File: src/rtl/conv_pkg.sv
// Shared constants and types for the conv stage schedulers.
//   IMG_W / IMG_H      default input frame size in pixels
//   KERNEL             square conv kernel size
//   NUM_CONV_FILTERS   number of parallel conv filters in the datapath
//   DRAIN_CYCLES       MACC/pool pipeline depth flushed after the last pixel
//   sched_state_t      frame scheduler state encoding
package conv_pkg;

  localparam int IMG_W            = 32;
  localparam int IMG_H            = 32;
  localparam int KERNEL           = 5;
  localparam int NUM_CONV_FILTERS = 6;
  localparam int DRAIN_CYCLES     = 4;

  typedef enum logic [1:0] {IDLE, RUN, DRAIN, DONE} sched_state_t;

endpackage

File: src/rtl/conv_frame_sched_raster_cnt.sv
// raster_cnt: raster-order col/row position counter.
//   i_clk, i_rst      clock, async active-low reset
//   i_en              advance one pixel (col first, then row)
//   i_clr             synchronous clear to (0,0); wins over i_en
//   o_col, o_row      current position
//   o_col_wrap        col is at IMG_W-1 (next advance starts a new row)
//   o_frame_end       position is the final pixel of the frame
// The counter wraps back to (0,0) after the final pixel.
module raster_cnt #(
  parameter int IMG_W = 32,
  parameter int IMG_H = 32
) (
  input  logic                     i_clk,
  input  logic                     i_rst,
  input  logic                     i_en,
  input  logic                     i_clr,
  output logic [$clog2(IMG_W)-1:0] o_col,
  output logic [$clog2(IMG_H)-1:0] o_row,
  output logic                     o_col_wrap,
  output logic                     o_frame_end
);
  import conv_pkg::*;

  localparam int CW = $clog2(IMG_W);
  localparam int RW = $clog2(IMG_H);
  localparam logic [CW-1:0] COL_LAST = CW'(IMG_W - 1);
  localparam logic [RW-1:0] ROW_LAST = RW'(IMG_H - 1);

  logic [CW-1:0] col_q, col_d;
  logic [RW-1:0] row_q, row_d;

  assign o_col_wrap  = (col_q == COL_LAST);
  assign o_frame_end = o_col_wrap && (row_q == ROW_LAST);
  assign o_col       = col_q;
  assign o_row       = row_q;

  always_comb begin
    col_d = col_q;
    row_d = row_q;
    if (i_clr) begin
      col_d = '0;
      row_d = '0;
    end else if (i_en) begin
      if (o_col_wrap) begin
        col_d = '0;
        row_d = (row_q == ROW_LAST) ? '0 : row_q + 1'b1;
      end else begin
        col_d = col_q + 1'b1;
      end
    end
  end

  always_ff @(posedge i_clk or negedge i_rst) begin
    if (!i_rst) begin
      col_q <= '0;
      row_q <= '0;
    end else begin
      col_q <= col_d;
      row_q <= row_d;
    end
  end

endmodule

File: src/rtl/conv_frame_sched.sv
// conv_frame_sched: pops one frame from the input feature FWFT in raster
// order, flags pixels that complete a KERNEL x KERNEL window for the conv
// MACCs, then drains the MACC pipeline and pulses frame completion.
//   i_clk, i_rst        clock, async active-low reset
//   i_start             begin a frame (honoured in IDLE only)
//   i_abort             synchronous abort back to IDLE, highest priority
//   i_feature_valid     FWFT output holds a pixel
//   o_rd_en             FWFT pop; accept = i_feature_valid && o_rd_en
//   o_macc_en           registered: previous accept completed a window
//   o_out_row/o_out_col output-map coordinate of that window
//   o_last_feature      registered: previous accept was the final pixel
//   o_frame_done        drain finished, downstream results final
//   o_busy              any state other than IDLE
//
//   state | meaning
//   IDLE  | waiting for i_start, counters clear
//   RUN   | popping pixels, tracking row/col
//   DRAIN | final MACC cycle, then DRAIN_CYCLES pipeline flush cycles
//   DONE  | single cycle; o_frame_done follows it
module conv_frame_sched #(
  parameter int IMG_W        = conv_pkg::IMG_W,
  parameter int IMG_H        = conv_pkg::IMG_H,
  parameter int KERNEL       = conv_pkg::KERNEL,
  parameter int DRAIN_CYCLES = conv_pkg::DRAIN_CYCLES
) (
  input  logic                     i_clk,
  input  logic                     i_rst,
  input  logic                     i_start,
  input  logic                     i_abort,
  input  logic                     i_feature_valid,
  output logic                     o_rd_en,
  output logic                     o_macc_en,
  output logic [$clog2(IMG_H)-1:0] o_out_row,
  output logic [$clog2(IMG_W)-1:0] o_out_col,
  output logic                     o_last_feature,
  output logic                     o_frame_done,
  output logic                     o_busy
);
  import conv_pkg::*;

  localparam int RW = $clog2(IMG_H);
  localparam int CW = $clog2(IMG_W);
  localparam int DW = $clog2(DRAIN_CYCLES + 1);
  localparam logic [RW-1:0] ROW_OFF    = RW'(KERNEL - 1);
  localparam logic [CW-1:0] COL_OFF    = CW'(KERNEL - 1);
  localparam logic [DW-1:0] DRAIN_LAST = DW'(DRAIN_CYCLES - 1);

  sched_state_t  state_q, state_d;
  logic [DW-1:0] drain_cnt_q, drain_cnt_d;
  logic          macc_en_q, macc_en_d;
  logic [RW-1:0] out_row_q, out_row_d;
  logic [CW-1:0] out_col_q, out_col_d;
  logic          last_feature_q, last_feature_d;
  logic          frame_done_q, frame_done_d;

  logic          accept, cnt_en;
  logic [CW-1:0] col;
  logic [RW-1:0] row;
  logic          col_wrap, frame_end;
  logic          unused_col_wrap;

  assign o_rd_en         = (state_q == RUN);
  assign o_busy          = (state_q != IDLE);
  assign accept          = i_feature_valid && o_rd_en;
  // A pixel popped in the abort cycle leaves the FIFO but is not counted.
  assign cnt_en          = accept && !i_abort;
  assign unused_col_wrap = col_wrap;

  raster_cnt #(.IMG_W(IMG_W), .IMG_H(IMG_H)) u_raster (
    .i_clk       (i_clk),
    .i_rst       (i_rst),
    .i_en        (cnt_en),
    .i_clr       (i_abort),
    .o_col       (col),
    .o_row       (row),
    .o_col_wrap  (col_wrap),
    .o_frame_end (frame_end)
  );

  always_ff @(posedge i_clk or negedge i_rst) begin
    if (!i_rst) begin
      state_q        <= IDLE;
      drain_cnt_q    <= '0;
      macc_en_q      <= 1'b0;
      out_row_q      <= '0;
      out_col_q      <= '0;
      last_feature_q <= 1'b0;
      frame_done_q   <= 1'b0;
    end else begin
      state_q        <= state_d;
      drain_cnt_q    <= drain_cnt_d;
      macc_en_q      <= macc_en_d;
      out_row_q      <= out_row_d;
      out_col_q      <= out_col_d;
      last_feature_q <= last_feature_d;
      frame_done_q   <= frame_done_d;
    end
  end

  // The first DRAIN cycle carries the final o_macc_en (last_feature_q high);
  // the flush count only starts after it.
  always_comb begin
    state_d = state_q;
    if (i_abort) begin
      state_d = IDLE;
    end else begin
      unique case (state_q)
        IDLE:    if (i_start) state_d = RUN;
        RUN:     if (cnt_en && frame_end) state_d = DRAIN;
        DRAIN:   if (!last_feature_q && drain_cnt_q == DRAIN_LAST) state_d = DONE;
        DONE:    state_d = IDLE;
        default: state_d = IDLE;
      endcase
    end
  end

  always_comb begin
    drain_cnt_d    = '0;
    macc_en_d      = 1'b0;
    out_row_d      = out_row_q;
    out_col_d      = out_col_q;
    last_feature_d = 1'b0;
    frame_done_d   = 1'b0;
    if (i_abort) begin
      out_row_d = '0;
      out_col_d = '0;
    end else begin
      if (cnt_en && row >= ROW_OFF && col >= COL_OFF) begin
        macc_en_d = 1'b1;
        out_row_d = row - ROW_OFF;
        out_col_d = col - COL_OFF;
      end
      last_feature_d = cnt_en && frame_end;
      frame_done_d   = (state_q == DONE);
      if (state_q == DRAIN && !last_feature_q && drain_cnt_q != DRAIN_LAST)
        drain_cnt_d = drain_cnt_q + 1'b1;
    end
  end

  assign o_macc_en      = macc_en_q;
  assign o_out_row      = out_row_q;
  assign o_out_col      = out_col_q;
  assign o_last_feature = last_feature_q;
  assign o_frame_done   = frame_done_q;

endmodule

File: config.mk
export PLATFORM = ihp-sg13g2
export DESIGN_NAME = conv_frame_sched
export DESIGN_NICKNAME = d
export VERILOG_FILES = /design/src/rtl/conv_pkg.sv /design/src/rtl/conv_frame_sched_raster_cnt.sv /design/src/rtl/conv_frame_sched.sv
export SDC_FILE = /design/constraint.sdc
export NUM_CORES = 1
export LEC_CHECK = 0
export BUFFER_PORTS_ARGS = -buffer_cell sg13g2_buf_2
export CAP_MARGIN = 20
export CORE_UTILIZATION = 50
export DETAILED_ROUTE_END_ITERATION = 8
export GPL_ROUTABILITY_DRIVEN = 0
export PLACE_DENSITY = 0.76
export SLEW_MARGIN = 20
export SYNTH_ARGS = -nofsm -noshare
export SYNTH_HDL_FRONTEND = slang
export SYNTH_SLANG_ARGS = --single-unit
File: constraint.sdc
create_clock -name i_clk -period 1.01 [get_ports i_clk]
set_input_delay 0.2525 -clock i_clk [delete_from_list [all_inputs] [get_ports i_clk]]
set_output_delay 0.2525 -clock i_clk [all_outputs]
set_load 0.005 [all_outputs]
==> results of run 1 <==
-- metrics by stage --
step	TNS, ns	setup WS [ns]
floorplan	0	0.00208
global placement	-1.26	-0.0965
detailed placement	-1.47	-0.117
CTS	-0.00151	-0.00151
global route	-0.634	-0.125
finish	-0.00722	-0.00722
-- logic make-up after synthesis --
kind of cell,count (synthesis)
simple gates,56
flops,28
compound gates,20
buf+inv,18
xor+xnor,8
mux,2
-- power groups by stage --
stage | Combinational, mW | Sequential [mW] | Clock, mW
global placement | 0.0795 | 1.53 | 0
finish | 0.0855 | 1.50 | 0.301
global route | 0.0954 | 1.49 | 0.346
detailed placement | 0.0802 | 1.53 | 0
floorplan | 0.0336 | 1.53 | 0
CTS | 0.0849 | 1.49 | 0.315
-- layer usage --
metal | vias to the layer above | global-route usage, % | wire length, µm
Metal1 | 578 | - | -
Metal2 | 475 | 13.8 | 2040
Metal3 | 34 | 8.15 | 1700
Metal4 | 2 | 0 | 101
Metal5 | - | 0 | 1
-- worst max-delay path by stage --
stage                                        from                       endpoint  slack, ns  cells after the start
floorplan           u_raster.o_col[2]$_DFFE_PN0P_  u_raster.o_row[3]$_DFFE_PN0P_      0.002                      5
global placement                  i_feature_valid  u_raster.o_row[4]$_DFFE_PN0P_       -0.1                      6
detailed placement                i_feature_valid  u_raster.o_row[3]$_DFFE_PN0P_      -0.12                      5
CTS                 u_raster.o_col[2]$_DFFE_PN0P_       o_out_row[0]$_DFFE_PN0P_     -0.002                      5
global route               state_q[1]$_DFFE_PN0P_  u_raster.o_row[1]$_DFFE_PN0P_      -0.12                      6
finish                     state_q[1]$_DFFE_PN0P_  u_raster.o_row[1]$_DFFE_PN0P_     -0.007                      6
-- layout make-up --
cell class | count | area share (%)
Clock buffer | 5 | 1.59
Multi-Input combinational cell | 86 | 31.2
Inverter | 10 | 1.98
Sequential cell | 28 | 48.2
Timing Repair Buffer | 51 | 17.0
-- synthesized netlist by cell type (all sizes together) --
| cell | number | area [µm²] |
|---|---|---|
| dfrbpq | 28 | 1370 |
| o21ai | 14 | 127 |
| nand2 | 11 | 79.8 |
| nor2 | 11 | 79.8 |
| inv | 10 | 54.4 |
| nand3 | 10 | 90.7 |
| nor4 | 10 | 109 |
| buf | 8 | 83.5 |
| xnor2 | 6 | 87.1 |
| nor3 | 5 | 52.6 |
| a21o | 3 | 38.1 |
| a21oi | 3 | 27.2 |
| nand4 | 3 | 32.7 |
| mux2 | 2 | 36.3 |
| nor2b | 2 | 18.1 |
| or4 | 2 | 29.0 |
| xor2 | 2 | 29.0 |
| nand3b | 1 | 12.7 |
| or3 | 1 | 12.7 |
-- sequential cells by signal, summed over array words and instances (netlist names) --
| signal | count |
|---|---|
| state_q | 2 |
| drain_cnt_q | 3 |
| o_out_col | 5 |
| u_raster.o_row | 5 |
| o_last_feature | 1 |
| o_macc_en | 1 |
| o_frame_done | 1 |
| u_raster.o_col | 5 |
| o_out_row | 5 |
-- repair_timing --
item	4_1_cts	5_1_grt
setup endpoints to repair	6	16
cloned	0	0
pin swaps	2	10
setup buffers	1	2
resized for setup	6	11
==> metrics.cfg, run 1 <==
[run_status]
status=finished, violations left
violations=setup timing

[final_layout]
layout_common_cells=buf_2 (33), dfrbpq_1 (28), buf_1 (18)
layout-drive-gt1-share_pct=24.4
finalNonFillerCells=180
fin_area_mm2=0.00284
num_antenna_cells=0
nNetsFinal=187
multi_input_area_um2=887
utilization_pct=65.0
regArea_mm2=0.00137
final_common_cell=buf_2
area_growth_pct=20.0
fillers=206

[setup_path]
reg2reg_slack_ns=-0.007
critical_path.max_fanout=4
worst-path-buf-inv=2
cp_data_required_time_ns=1.11
crit_path_max_incr_delay_ns=0.19
cp-start-kind=flop
r2r_cells=6
crit_type=flop to flop
cpLargestDelayFamily=simple AND/OR/NAND/NOR gates
slowest_stage=dfrbpq_1
end_kind=flop
path_cells=nand3b_1, buf_1, nor4_1, buf_2, a21o_1, a21oi_1
r2r-start=state_q[1]$_DFFE_PN0P_
arrival_ns=1.12
reg2reg_to=u_raster.o_row[1]$_DFFE_PN0P_

[power_and_ir_drop]
sequentialPowerShare_pct=79.5
ir_worst_vdd_mv=7.94
leakage_nw=113
p_sw_share_pct=13.8
power_density_mw_per_mm2=662
p_switching_mw=0.260
p_total_mw=1.88
p_comb_share_pct=4.5
p_int_mw=1.62
p_clk_share_pct=16.0

[route]
wl_per_cell_um=21.4
vias=1089
ant_nets=0
drtIter0Drc=52
drc=0
routed_wl_mm=3.85
viasPerCell=6.05
dr.pass1.iters=4

[logic_synthesis]
ys_seq_area_share_pct=57.8
synth-simple-area-share_pct=21.8
synth-compound-area-share_pct=8.11
ys_ff_latch=28
synth_cell_types=23
netlist_instances=132
synth_fp_nets=137
yosysWarnings=1
syn_area_mm2=0.00237
synth-xor-area-share_pct=4.90
synth_comb_area_leader=simple AND/OR/NAND/NOR gates
synth_area_per_cell_um2=18.0
synth_mux_area_share_pct=1.53

[timing]
fmax_ghz=0.983
setup_viol=1
setup_slack_ns=-0.00722
drv_fanout=0
hold_viol_final=0
relSlewSlack_pct=92.6
hold_slack_ns=0.270
slew_violations=0
rsz0062_at_grt=yes
tightest_slew_ns=0.185
fin_crit_sh_pct=101
period_needed_ns=1.02
finClkSkew_ns=0.00926

[place]
place_inst=173
hpwl_mm=3.04
port_buffers=19
placed_cell_area_mm2=0.00270

[global_route]
grt_use_total_pct=5.29
antenna_found_initial=0
grt_pass1_vias=1031
grt_pass1_wl_mm=6.21
overflow=0
grt_max_degree=9

[clock_network]
clk_latency_ns=0.20
htreeDepth=2
root_buffer=buf_2
hold_buffers=0
cts_buffers=5
clk_pin_slew_ns=0.07
cts.path.max_buffers=2
tritoncts=built
clock_sinks=28

[floorplan]
io_pins=20
die_x_um=104
taps=0
dieArea_mm2=0.0108
core.rowCount=17
dieHeight_um=104
design.core.area_mm2=0.00438
initial_core_util_pct=54.1

[worst_hold_path]
hp-class=input port to asynchronous set/reset pin

[run]
max_cap_violations=0

Note: power is estimated with default switching activity, not from simulation.
==> run 2: changes to the inputs <==
--- a/config.mk
+++ b/config.mk
@@ -11,6 +11,7 @@
 export DETAILED_ROUTE_END_ITERATION = 8
 export GPL_ROUTABILITY_DRIVEN = 0
 export PLACE_DENSITY = 0.76
+export SKIP_LAST_GASP = 1
 export SLEW_MARGIN = 20
 export SYNTH_ARGS = -nofsm -noshare
 export SYNTH_HDL_FRONTEND = slang
==> metrics.cfg, run 2 (synthesis gave the netlist of run 1 again) <==
[run_status]
status=finished, violations left
violations=setup timing

[clock_network]
htreeDepth=2
cts_buffers=5
tritoncts=built
cts.path.max_buffers=2
clk_pin_slew_ns=0.07
hold_buffers=0
clock_sinks=28
root_buffer=buf_2
clk_latency_ns=0.20

[global_route]
overflow=0
grt_pass1_wl_mm=6.21
grt_max_degree=9
antenna_found_initial=0
grt_pass1_vias=1031
grt_use_total_pct=5.29

[power_and_ir_drop]
p_total_mw=1.88
leakage_nw=113
power_density_mw_per_mm2=662
ir_worst_vdd_mv=7.94

[setup_path]
cp-start-kind=flop
reg2reg_to=u_raster.o_row[1]$_DFFE_PN0P_
path_cells=nand3b_1, buf_1, nor4_1, buf_2, a21o_1, a21oi_1
crit_type=flop to flop
crit_path_max_incr_delay_ns=0.19
cpLargestDelayFamily=simple AND/OR/NAND/NOR gates
worst-path-buf-inv=2
reg2reg_slack_ns=-0.007
r2r-start=state_q[1]$_DFFE_PN0P_
crit_cells=6
slowest_stage=dfrbpq_1
arrival_ns=1.12
cp_data_required_time_ns=1.11
critical_path.max_fanout=4
r2r_cells=6
end_kind=flop

[floorplan]
dieArea_mm2=0.0108
core.rowCount=17
io_pins=20
taps=0
dieHeight_um=104
initial_core_util_pct=54.1
die_x_um=104
design.core.area_mm2=0.00438

[route]
wl_per_cell_um=21.4
routed_wl_mm=3.85
dr.pass1.iters=4
ant_nets=0
vias=1089
drtIter0Drc=58
drc=0
viasPerCell=6.05

[timing]
period_needed_ns=1.02
hold_viol_final=0
relSlewSlack_pct=92.6
fin_crit_sh_pct=101
hold_slack_ns=0.270
setup_slack_ns=-0.00722
fmax_ghz=0.983
finClkSkew_ns=0.00926
drv_fanout=0
tightest_slew_ns=0.185
slew_violations=0
rsz0062_at_grt=yes
setup_viol=1
fin_tns_setup_ns=-0.00722

[worst_hold_path]
hp-class=input port to asynchronous set/reset pin

[final_layout]
num_antenna_cells=0
area_growth_pct=20.0
fin_area_mm2=0.00284
layout_common_cells=buf_2 (33), dfrbpq_1 (28), buf_1 (18)
nNetsFinal=187
final_common_cell=buf_2
layout-drive-gt1-share_pct=24.4

[place]
placed_cell_area_mm2=0.00270
hpwl_mm=3.04
port_buffers=19

[run]
max_cap_violations=0

-- run 2: cell type report --
type / count / area [µm²]
Timing Repair Buffer: 51 / 484
Sequential cell: 28 / 1370
Clock buffer: 5 / 45.4
Inverter: 10 / 56.2
Fill cell: 206 / 1530
Multi-Input combinational cell: 86 / 887
-- run 2: stage by stage --
step                      utilization, %  instances  worst slack (ns)
after floorplan                        -        132           0.00208
after global placement              61.7        173           -0.0965
after detailed placement            61.7        173            -0.117
after CTS                           63.5        179          -0.00151
after global routing                65.0        180            -0.125
final                               65.0        180          -0.00722
-- run 2: metal layers --
layer / global-route usage, % / wire length (µm)
Metal5: 0 / 1
Metal2: 13.8 / 2040
Metal3: 8.15 / 1700
Metal4: 0 / 101
-- run 2: worst max-delay path by stage --
| stage | start | endpoint | slack (ns) |
|---|---|---|---|
| 3_5_place_dp | i_feature_valid | u_raster.o_row[3]$_DFFE_PN0P_ | -0.12 |
| 5_1_grt | state_q[1]$_DFFE_PN0P_ | u_raster.o_row[1]$_DFFE_PN0P_ | -0.12 |
| 4_1_cts | u_raster.o_col[2]$_DFFE_PN0P_ | o_out_row[0]$_DFFE_PN0P_ | -0.002 |
| 6_report | state_q[1]$_DFFE_PN0P_ | u_raster.o_row[1]$_DFFE_PN0P_ | -0.007 |
| 3_3_place_gp | i_feature_valid | u_raster.o_row[4]$_DFFE_PN0P_ | -0.1 |
| 2_1_floorplan | u_raster.o_col[2]$_DFFE_PN0P_ | u_raster.o_row[3]$_DFFE_PN0P_ | 0.002 |
-- run 2: timing repair --
action                     4_1_cts  5_1_grt
setup endpoints to repair        6       16
setup buffers                    1        2
pin swaps                        2       10
resized for setup                6       11
-- run 2: power by group --
part | switching [mW] | internal, mW
registers | 0.00375 | 1.49
logic | 0.0544 | 0.0310
clock network | 0.202 | 0.0996
==> run 3: changes to the inputs <==
--- a/config.mk
+++ b/config.mk
@@ -5,12 +5,15 @@
 export SDC_FILE = /design/constraint.sdc
 export NUM_CORES = 1
 export LEC_CHECK = 0
+export ABC_AREA = 1
 export BUFFER_PORTS_ARGS = -buffer_cell sg13g2_buf_2
 export CAP_MARGIN = 20
-export CORE_UTILIZATION = 50
+export CELL_PAD_IN_SITES_DETAIL_PLACEMENT = 0
+export CELL_PAD_IN_SITES_GLOBAL_PLACEMENT = 2
+export CORE_UTILIZATION = 39
 export DETAILED_ROUTE_END_ITERATION = 8
 export GPL_ROUTABILITY_DRIVEN = 0
-export PLACE_DENSITY = 0.76
+export PLACE_DENSITY_LB_ADDON = 0.1
 export SKIP_LAST_GASP = 1
 export SLEW_MARGIN = 20
 export SYNTH_ARGS = -nofsm -noshare
==> constraint.sdc (replaced) <==
create_clock -name i_clk -period 1.18 [get_ports i_clk]
set_input_delay 0.295 -clock i_clk [delete_from_list [all_inputs] [get_ports i_clk]]
set_output_delay 0.295 -clock i_clk [all_outputs]
set_load 0.005 [all_outputs]
==> metrics.cfg, run 3 <==
[place]
hpwl_mm=3.01
port_buffers=19

[setup_path]
cp-start-kind=flop
cp_data_required_time_ns=1.26
critical_path.max_fanout=8
slowest_stage=dfrbpq_1
path_cells=inv_4, nand3_1, nor2b_2, inv_2, nor2b_2, nor2_2, inv_2, o21ai_1
reg2reg_to=u_raster.o_row[3]$_DFFE_PN0P_
crit_path_max_incr_delay_ns=0.21
r2r_cells=8
crit_type=flop to flop
r2r-start=state_q[1]$_DFFE_PN0P_
arrival_ns=1.09
end_kind=flop
reg2reg_slack_ns=0.18

[final_layout]
layout_common_cells=dfrbpq_1 (28), nand2_1 (23), buf_2 (23)
area_growth_pct=13.8
layout-drive-gt1-share_pct=22.0
num_antenna_cells=0
final_common_cell=dfrbpq_1
nNetsFinal=189

[route]
drtIter0Drc=48
wl_per_cell_um=21.3
drc=0
dr.pass1.iters=4
wl_metal2_mm=2.09
wl_metal3_mm=1.78
viasPerCell=5.57
routed_wl_mm=3.88
vias=1013
ant_nets=0
wl_metal4_um=5

[power_and_ir_drop]
ir_worst_vdd_mv=4.34
p_clk_share_pct=18.1
p_int_mw=1.59
p_comb_share_pct=10.0
p_sw_share_pct=17.2
sequentialPowerShare_pct=71.9
leakage_nw=207
power_density_mw_per_mm2=716
p_switching_mw=0.330

[timing]
period_needed_ns=1.00
hold_viol_final=0
slew_violations=0
tightest_slew_ns=0.200
relSlewSlack_pct=92.0
fin_crit_sh_pct=85.1
hold_slack_ns=0.284
finClkSkew_ns=0.00452
fmax_ghz=0.996
rsz0062_at_grt=no
setup_viol=0
fin_tns_setup_ns=0
drv_fanout=0

[logic_synthesis]
yosysTopAreaCell=dfrbpq_1
synth_flop_cell=dfrbpq_1
synth_area_leaders=dfrbpq_1 (58%), o21ai_1 (7.3%), nand2_1 (7.1%), inv_1 (4.9%), nor2_1 (4.6%)
ys_ff_latch=28
netlist.area_leader.share_pct=58.3
synth_mux_area_share_pct=0
yosysWarnings=1
netlist_instances=148
synth-xor-area-share_pct=1.23
syn_area_mm2=0.00235
synth-simple-area-share_pct=23.1
synth-compound-area-share_pct=10.1
netlist_top_cells_count=dfrbpq_1 (28), nand2_1 (23), inv_1 (21)
ys_seq_area_share_pct=58.3
synth_comb_area_leader=simple AND/OR/NAND/NOR gates
synth_fp_nets=153
synth_cell_types=21
synth.most_common_cell=dfrbpq_1
synth_area_per_cell_um2=15.9

[global_route]
overflow=0
grt_max_degree=9
grt_busiest_layer=Metal2
grt_util_metal4_pct=0
use_metal2_pct=11.1
antenna_found_initial=0
grt_pass1_wl_mm=6.38
grt_use_total_pct=4.62
gr-usage-metal3_pct=7.80
grt_pass1_vias=1070

[clock_network]
clk_pin_slew_ns=0.05
root_buffer=buf_4
cts_buffers=5
hold_buffers=0
post_cts_resized=0
htreeDepth=2
postCtsSetupRepairBufs=0
clk_latency_ns=0.20
clock_sinks=28
tritoncts=built
cts.path.max_buffers=2

[floorplan]
die_x_um=113
dieHeight_um=113
taps=0
dieArea_mm2=0.0127
initial_core_util_pct=40.3
design.core.area_mm2=0.00584
core.rowCount=20
io_pins=20

[worst_hold_path]
hold_path_depth=1
hp-start=drain_cnt_q[0]$_DFF_PN0_
whs_endpoint=drain_cnt_q[0]$_DFF_PN0_
hp-class=flop to flop

[run_status]
status=finished, final reports clean

[run]
max_cap_violations=0

## run 3: cell types whose count changed in the layout (fill, tap and decap cells not counted), moves of 4 or more
cell and delta:
nand2_1 +13, nor4_1 -8, buf_2 -10, o21ai_1 +5, xnor2_1 -4, nor2_1 +5, inv_1 +12, buf_1 -12
## run 3: how the worst max path moves through the flow
stage	start	endpoint	slack, ns	cells past startpoint
global route	state_q[1]$_DFFE_PN0P_	u_raster.o_row[3]$_DFFE_PN0P_	0.06	8
CTS	state_q[1]$_DFFE_PN0P_	u_raster.o_row[3]$_DFFE_PN0P_	0.16	8
floorplan	i_abort	o_out_col[0]$_DFFE_PN0P_	0.18	7
global placement	i_abort	u_raster.o_row[2]$_DFFE_PN0P_	0.03	9
finish	state_q[1]$_DFFE_PN0P_	u_raster.o_row[3]$_DFFE_PN0P_	0.18	8
detailed placement	i_abort	u_raster.o_row[3]$_DFFE_PN0P_	0.01	9
## run 3: cell type report
cell class | count | area, µm²
inverter | 27 | 172
fill | 363 | 3160
clock buffer | 5 | 72.6
timing repair buffer | 29 | 252
multi-input combinational | 93 | 809
sequential | 28 | 1370
## run 3: power by group through the flow
stage / registers (mW) / logic, mW / clock network, mW
2_1_floorplan: 1.39 / 0.107 / 0
3_3_place_gp: 1.40 / 0.193 / 0
3_5_place_dp: 1.40 / 0.195 / 0
4_1_cts: 1.38 / 0.197 / 0.362
6_report: 1.38 / 0.192 / 0.347
5_1_grt: 1.38 / 0.220 / 0.392
## run 3: logic make-up (layout without fill, tap and decap cells)
kind of cell / count (synthesis) / count (layout)
simple gates: 65 / 65
xor+xnor: 2 / 2
buf+inv: 27 / 61
flops: 28 / 28
compound gates: 26 / 26
## run 3: worst max-delay path: cells and delay by family (launching register included)
kind	cells	cell delay, ns
buffers and inverters	3	0.19
DFF	1	0.21
and+or+nand+nor	4	0.45
AOI/OAI and AO/OA	1	0.05
## run 3: routing by layer
layer,up-vias,part of all wire (%)
Metal5,-,0
Metal4,0,0.13
Metal3,2,46
Metal2,447,54
Metal1,564,-
## run 3: per-stage QoR
step                      instances  power (mW)  setup slack [ns]  cell area [µm²]  util [%]
after global routing            182        1.99            0.0557             2680      45.8
after global placement          177        1.59            0.0281             2610      44.6
after detailed placement        177        1.59            0.0127             2610      44.6
after CTS                       182        1.94             0.161             2680      45.8
final                           182        1.92             0.176             2680      45.8
after floorplan                 148        1.50             0.176             2350         -
